===== config.mk =====
export PLATFORM = asap7
export DESIGN_NAME = diff_ddr_tx_framer4
export DESIGN_NICKNAME = d
export VERILOG_FILES = /design/src/rtl/diff_ddr_tx_framer4.sv
export SDC_FILE = /design/constraint.sdc
export NUM_CORES = 1
export LEC_CHECK = 0
export ABC_AREA = 1
export BUFFER_PORTS_ARGS = -buffer_cell BUFx3_ASAP7_75t_R
export CAP_MARGIN = 25
export CORE_ASPECT_RATIO = 1.1
export CORE_UTILIZATION = 45
export CORNER = WC
export CTS_BUF_LIST = BUFx8_ASAP7_75t_R
export CTS_CLUSTER_DIAMETER = 20
export DETAILED_ROUTE_END_ITERATION = 7
export PLACE_DENSITY = 0.72
export SETUP_SLACK_MARGIN = 20.0
export SYNTH_ARGS = -nofsm -noshare
export SYNTH_HDL_FRONTEND = slang
export SYNTH_SLANG_ARGS = --single-unit

===== constraint.sdc =====
# times in ps, capacitances in fF
create_clock -name clk -period 660 [get_ports clk]
set_input_delay 132 -clock clk [delete_from_list [all_inputs] [get_ports clk]]
set_output_delay 132 -clock clk [all_outputs]
set_load 5 [all_outputs]

===== src/rtl/diff_ddr_tx_framer4.sv =====
// Transmit word framer for a 4:1 diff DDR serializer (CLKDIV domain).
// Bytes arrive over valid/ready and leave as nibbles, low nibble first.
// Each frame is prefixed by SYNC_WORD, gaps carry IDLE_WORD, and a
// training request inserts a burst of TRAIN_LENGTH TRAIN_WORDs.
//
// state | meaning
// IDLE  | sending IDLE_WORD, watching for train request or tx_valid
// TRAIN | sending TRAIN_WORD burst, train_cnt words still to go
// SYNC  | SYNC_WORD on the wire, first byte taken at its word boundary
// DATA  | payload byte on the wire, next byte or frame end at boundary
module diff_ddr_tx_framer4 #(
  parameter logic [7:0] TRAIN_WORD   = 8'h5C,
  parameter logic [7:0] SYNC_WORD    = 8'hB8,
  parameter logic [7:0] IDLE_WORD    = 8'h00,
  parameter int         TRAIN_LENGTH = 64
) (
  input  logic       clk,
  input  logic       clk__enable,
  input  logic       reset_n,
  input  logic       train_req,
  input  logic       tx_valid,
  input  logic [7:0] tx_data,
  input  logic       tx_last,
  output logic       tx_ready,
  output logic [3:0] data,
  output logic       training,
  output logic       underrun
);

  typedef enum logic [1:0] {IDLE, TRAIN, SYNC, DATA} state_t;

  // Burst counter is loaded with the number of words left after the first.
  localparam logic [7:0] TRAIN_LAST = 8'(TRAIN_LENGTH - 1);

  state_t     state, state_nxt;
  logic       phase;
  logic       last_taken, last_nxt;
  logic       train_pend, pend_nxt;
  logic [7:0] train_cnt, cnt_nxt;
  logic [3:0] hi_q, hi_nxt;
  logic [3:0] data_nxt;
  logic       training_nxt, underrun_nxt;
  logic [7:0] word;

  // Byte is taken only in the second nibble cycle of a SYNC/DATA word.
  assign tx_ready = clk__enable & phase & ((state == SYNC) | (state == DATA)) & ~last_taken;

  // Registered state and outputs, frozen while the clock enable is low.
  always_ff @(posedge clk or negedge reset_n) begin
    if (!reset_n) begin
      state      <= IDLE;
      phase      <= 1'b0;
      last_taken <= 1'b0;
      train_pend <= 1'b0;
      train_cnt  <= 8'd0;
      hi_q       <= IDLE_WORD[7:4];
      data       <= IDLE_WORD[3:0];
      training   <= 1'b0;
      underrun   <= 1'b0;
    end else if (clk__enable) begin
      state      <= state_nxt;
      phase      <= ~phase;
      last_taken <= last_nxt;
      train_pend <= pend_nxt;
      train_cnt  <= cnt_nxt;
      hi_q       <= hi_nxt;
      data       <= data_nxt;
      training   <= training_nxt;
      underrun   <= underrun_nxt;
    end
  end

  // Next-word selection at each word boundary; high nibble otherwise.
  always_comb begin
    state_nxt    = state;
    last_nxt     = last_taken;
    cnt_nxt      = train_cnt;
    hi_nxt       = hi_q;
    data_nxt     = hi_q;
    training_nxt = training;
    underrun_nxt = 1'b0;
    pend_nxt     = train_pend;
    word         = IDLE_WORD;

    if (train_req && (state != TRAIN))
      pend_nxt = 1'b1;

    if (phase) begin
      training_nxt = 1'b0;
      case (state)
        IDLE: begin
          if (train_pend) begin
            word         = TRAIN_WORD;
            state_nxt    = TRAIN;
            cnt_nxt      = TRAIN_LAST;
            pend_nxt     = 1'b0;
            training_nxt = 1'b1;
          end else if (tx_valid) begin
            word      = SYNC_WORD;
            state_nxt = SYNC;
          end
        end
        TRAIN: begin
          if (train_cnt != 8'd0) begin
            word         = TRAIN_WORD;
            cnt_nxt      = train_cnt - 8'd1;
            training_nxt = 1'b1;
          end else begin
            state_nxt = IDLE;
          end
        end
        SYNC, DATA: begin
          if (last_taken) begin
            state_nxt = IDLE;
            last_nxt  = 1'b0;
          end else if (tx_valid) begin
            word      = tx_data;
            state_nxt = DATA;
            last_nxt  = tx_last;
          end else begin
            state_nxt    = IDLE;
            underrun_nxt = 1'b1;
          end
        end
        default: state_nxt = IDLE;
      endcase
      data_nxt = word[3:0];
      hi_nxt   = word[7:4];
    end
  end

endmodule


==> flow_summary.yaml <==
clocking:
  clk_root_buffer_cell: "BUFx8"
  cts_resized: 0
  cts_setup_buffers: 0
  cts_tree: "built"
  cts_buffers: 3
  clock_latency_ps: 63
  cts.sinks: 23
  cts_hold_buffers: 0
  clock_path_buffers: 2
  path_clk_slew_ps: 23
  cts.htree.levels: 1
route:
  first_pass_iters: 2
  routed_wl_um: 329
  post-route-drc-count: 0
  vias: 1273
  routedWlPerCell_um: 1.39
  postRouteAntennaNets: 0
  post_drt_via_cell_ratio: 5.37
  wl_m4_um: 24
  drt_iter0_markers: 10
  m2Wirelength_um: 122
  wl_m3_um: 168
final_layout:
  areaGrowthSynthToFinish_pct: 21.3
  insertedDiodeCount: 0
  multiInputGateArea_sq_um: 9.81
  layout.cells.non_filler: 237
  nNetsFinal: 202
  drive_above_1_share: 0.230
  register_area_sq_um: 8.72
  fin_area_sq_um: 24.6
  nFillCells: 231
global_route:
  grt_pass1_vias: 1302
  grt_first_pass_wirelength_um: 576
  grt_max_degree: 24
  grt_usage: 0.0600
  grt-ovfl-total: 0
critical_path:
  critPathCaptureType: "output pin"
  worst_r2r_startpoint: "state[1]"
  required_ps: 528
  r2r_cells: 6
  worst-path-max-fanout: 11
  reg2reg_to: "training"
  startpoint_type: "flop"
  crit_type: "flop to output pin"
  startpoint: "phase"
  crit_arrival_ps: 417
  rrSetupSlack_ps: 139
sta:
  hold_violations: 0
  final.setup.tns_ps: 0
  slew-limit-headroom: 0.156
  finalCritPeriodShare: 0.832
  rsz0062_at_grt: "no"
  tightest_slew_ps: 270
  slew_violations: 0
  max_clock_freq_mhz: 1820
  whs_ps: 74.7
  setup_viol: 0
  period_minus_slack_ps: 549
  skew_ps: 2.45
placed_design:
  gp_congestion: 0.497
  io_buffer_count: 20
  placed_cells: 233
  placed_area_sq_um: 24.0
  hpwlAfterDp_um: 266
floorplan:
  ios: 21
  chipHeight_um: 9.04
  start_util: 0.471
  fp.dieArea_sq_um: 75.9
  die_x_um: 8.40
  rows: 25
  core_area_sq_um: 43.0
synthesis:
  ys_async_sr_fraction: 1.00
  seq_area_frac_synth: 0.430
  synth.distinct_cells: 26
  ys.flop_type: "DFFASRHQNx1"
  ys_warn_count: 1
  syn_area_sq_um: 20.3
  syn_avg_cell_area_sq_um: 0.141
  syn_inst: 144
  ys_ff_latch: 23
outcome:
  outcome: "finished clean"
pwr:
  ir_drop_mv: 1.86
  p_leak_nw: 215
  power_density_mw_per_mm2: 7470
  total_power_mw: 0.184
hold_path:
  hold_path_class: "primary input to async pin"
flow_run:
  drv_cap: 0
[registers in the layout (all words and copies together) (netlist names)]
| name | flops |
|---|---|
| training | 1 |
| train_pend | 1 |
| hi_q | 4 |
| data | 4 |
| phase | 1 |
| state | 2 |
| underrun | 1 |
| train_cnt | 8 |
| last_taken | 1 |
[area by class of cell]
cell class / count / share of cell area
multi-input cells: 89 / 0.399
repair buffers: 21 / 0.0741
flip-flops and latches: 23 / 0.355
clock buffers: 3 / 0.0214
well taps: 50 / 0.0593
inverters: 27 / 0.0486
clock inverters: 1 / 0.00178
tie cells: 23 / 0.0409
[per-layer routing]
metal  vias up  part of all wire  GRT usage
M1         520                 -          -
M2         688              0.37      0.129
M3          52              0.51      0.127
M4          13             0.073     0.0157
M5           0             0.040     0.0193
M6           0                 0          0
M7           -                 0          0
[power by group]
| group | internal (mW) | switching [mW] |
|---|---|---|
| logic | 0.0425 | 0.0539 |
| clock network | 0.0123 | 0.00942 |
| registers | 0.0525 | 0.0127 |
| total | 0.107 | 0.0760 |
[synthesized netlist by cell type (all sizes together), types with 2 or more instances]
library cell	instances	share of area
NOR3	2	0.016
AND3	3	0.013
NAND2	24	0.12
DFFASRHQN	23	0.43
BUF	4	0.024
AO22	4	0.026
AO21	10	0.043
OAI21	11	0.063
AND2	4	0.017
AOI21	5	0.029
NOR2	10	0.046
AOI22	5	0.036
INV	27	0.059
XOR2	5	0.040
[metrics by stage]
step                      utilization  setup WS [ps]
final                           0.572            111
after global routing            0.572           91.3
after CTS                       0.572            111
after detailed placement        0.558            134
after global placement          0.558            138
after floorplan                     -            243
[worst max path at each step]
stage | slack [ps] | cells after the start | end
5_1_grt | 91 | 5 | tx_ready
6_report | 111 | 5 | tx_ready
3_3_place_gp | 138 | 5 | tx_ready
4_1_cts | 111 | 5 | tx_ready
3_5_place_dp | 134 | 5 | tx_ready
2_1_floorplan | 243 | 4 | tx_ready
[logic make-up after synthesis]
group           synth area share
buf+inv                   0.0835
flops                      0.430
simple gates               0.228
xor+xnor                  0.0475
other cells              0.00216
compound gates             0.209
[worst max-delay path, stage by stage, from the launching register on]
cell,delay [ps]
DFFASRHQNx1,97
INVx1,22
NAND2x1,91
NOR2x1,60
AND2x2,45
BUFx3,36
[cell usage in the layout, fill, tap and decap left out, types with 4 or more instances in the layout]
cell type / count
OAI21x1: 11
BUFx3: 20
NAND2x2: 5
AO22x1: 4
AOI22x1: 5
AO21x1: 10
XOR2x2: 5
NOR2x1: 9
AND2x2: 4
NAND2x1: 19
AOI21x1: 5
DFFASRHQNx1: 23
INVx1: 27
TIEHIx1: 23
Note: power is estimated with default switching activity, not from simulation.
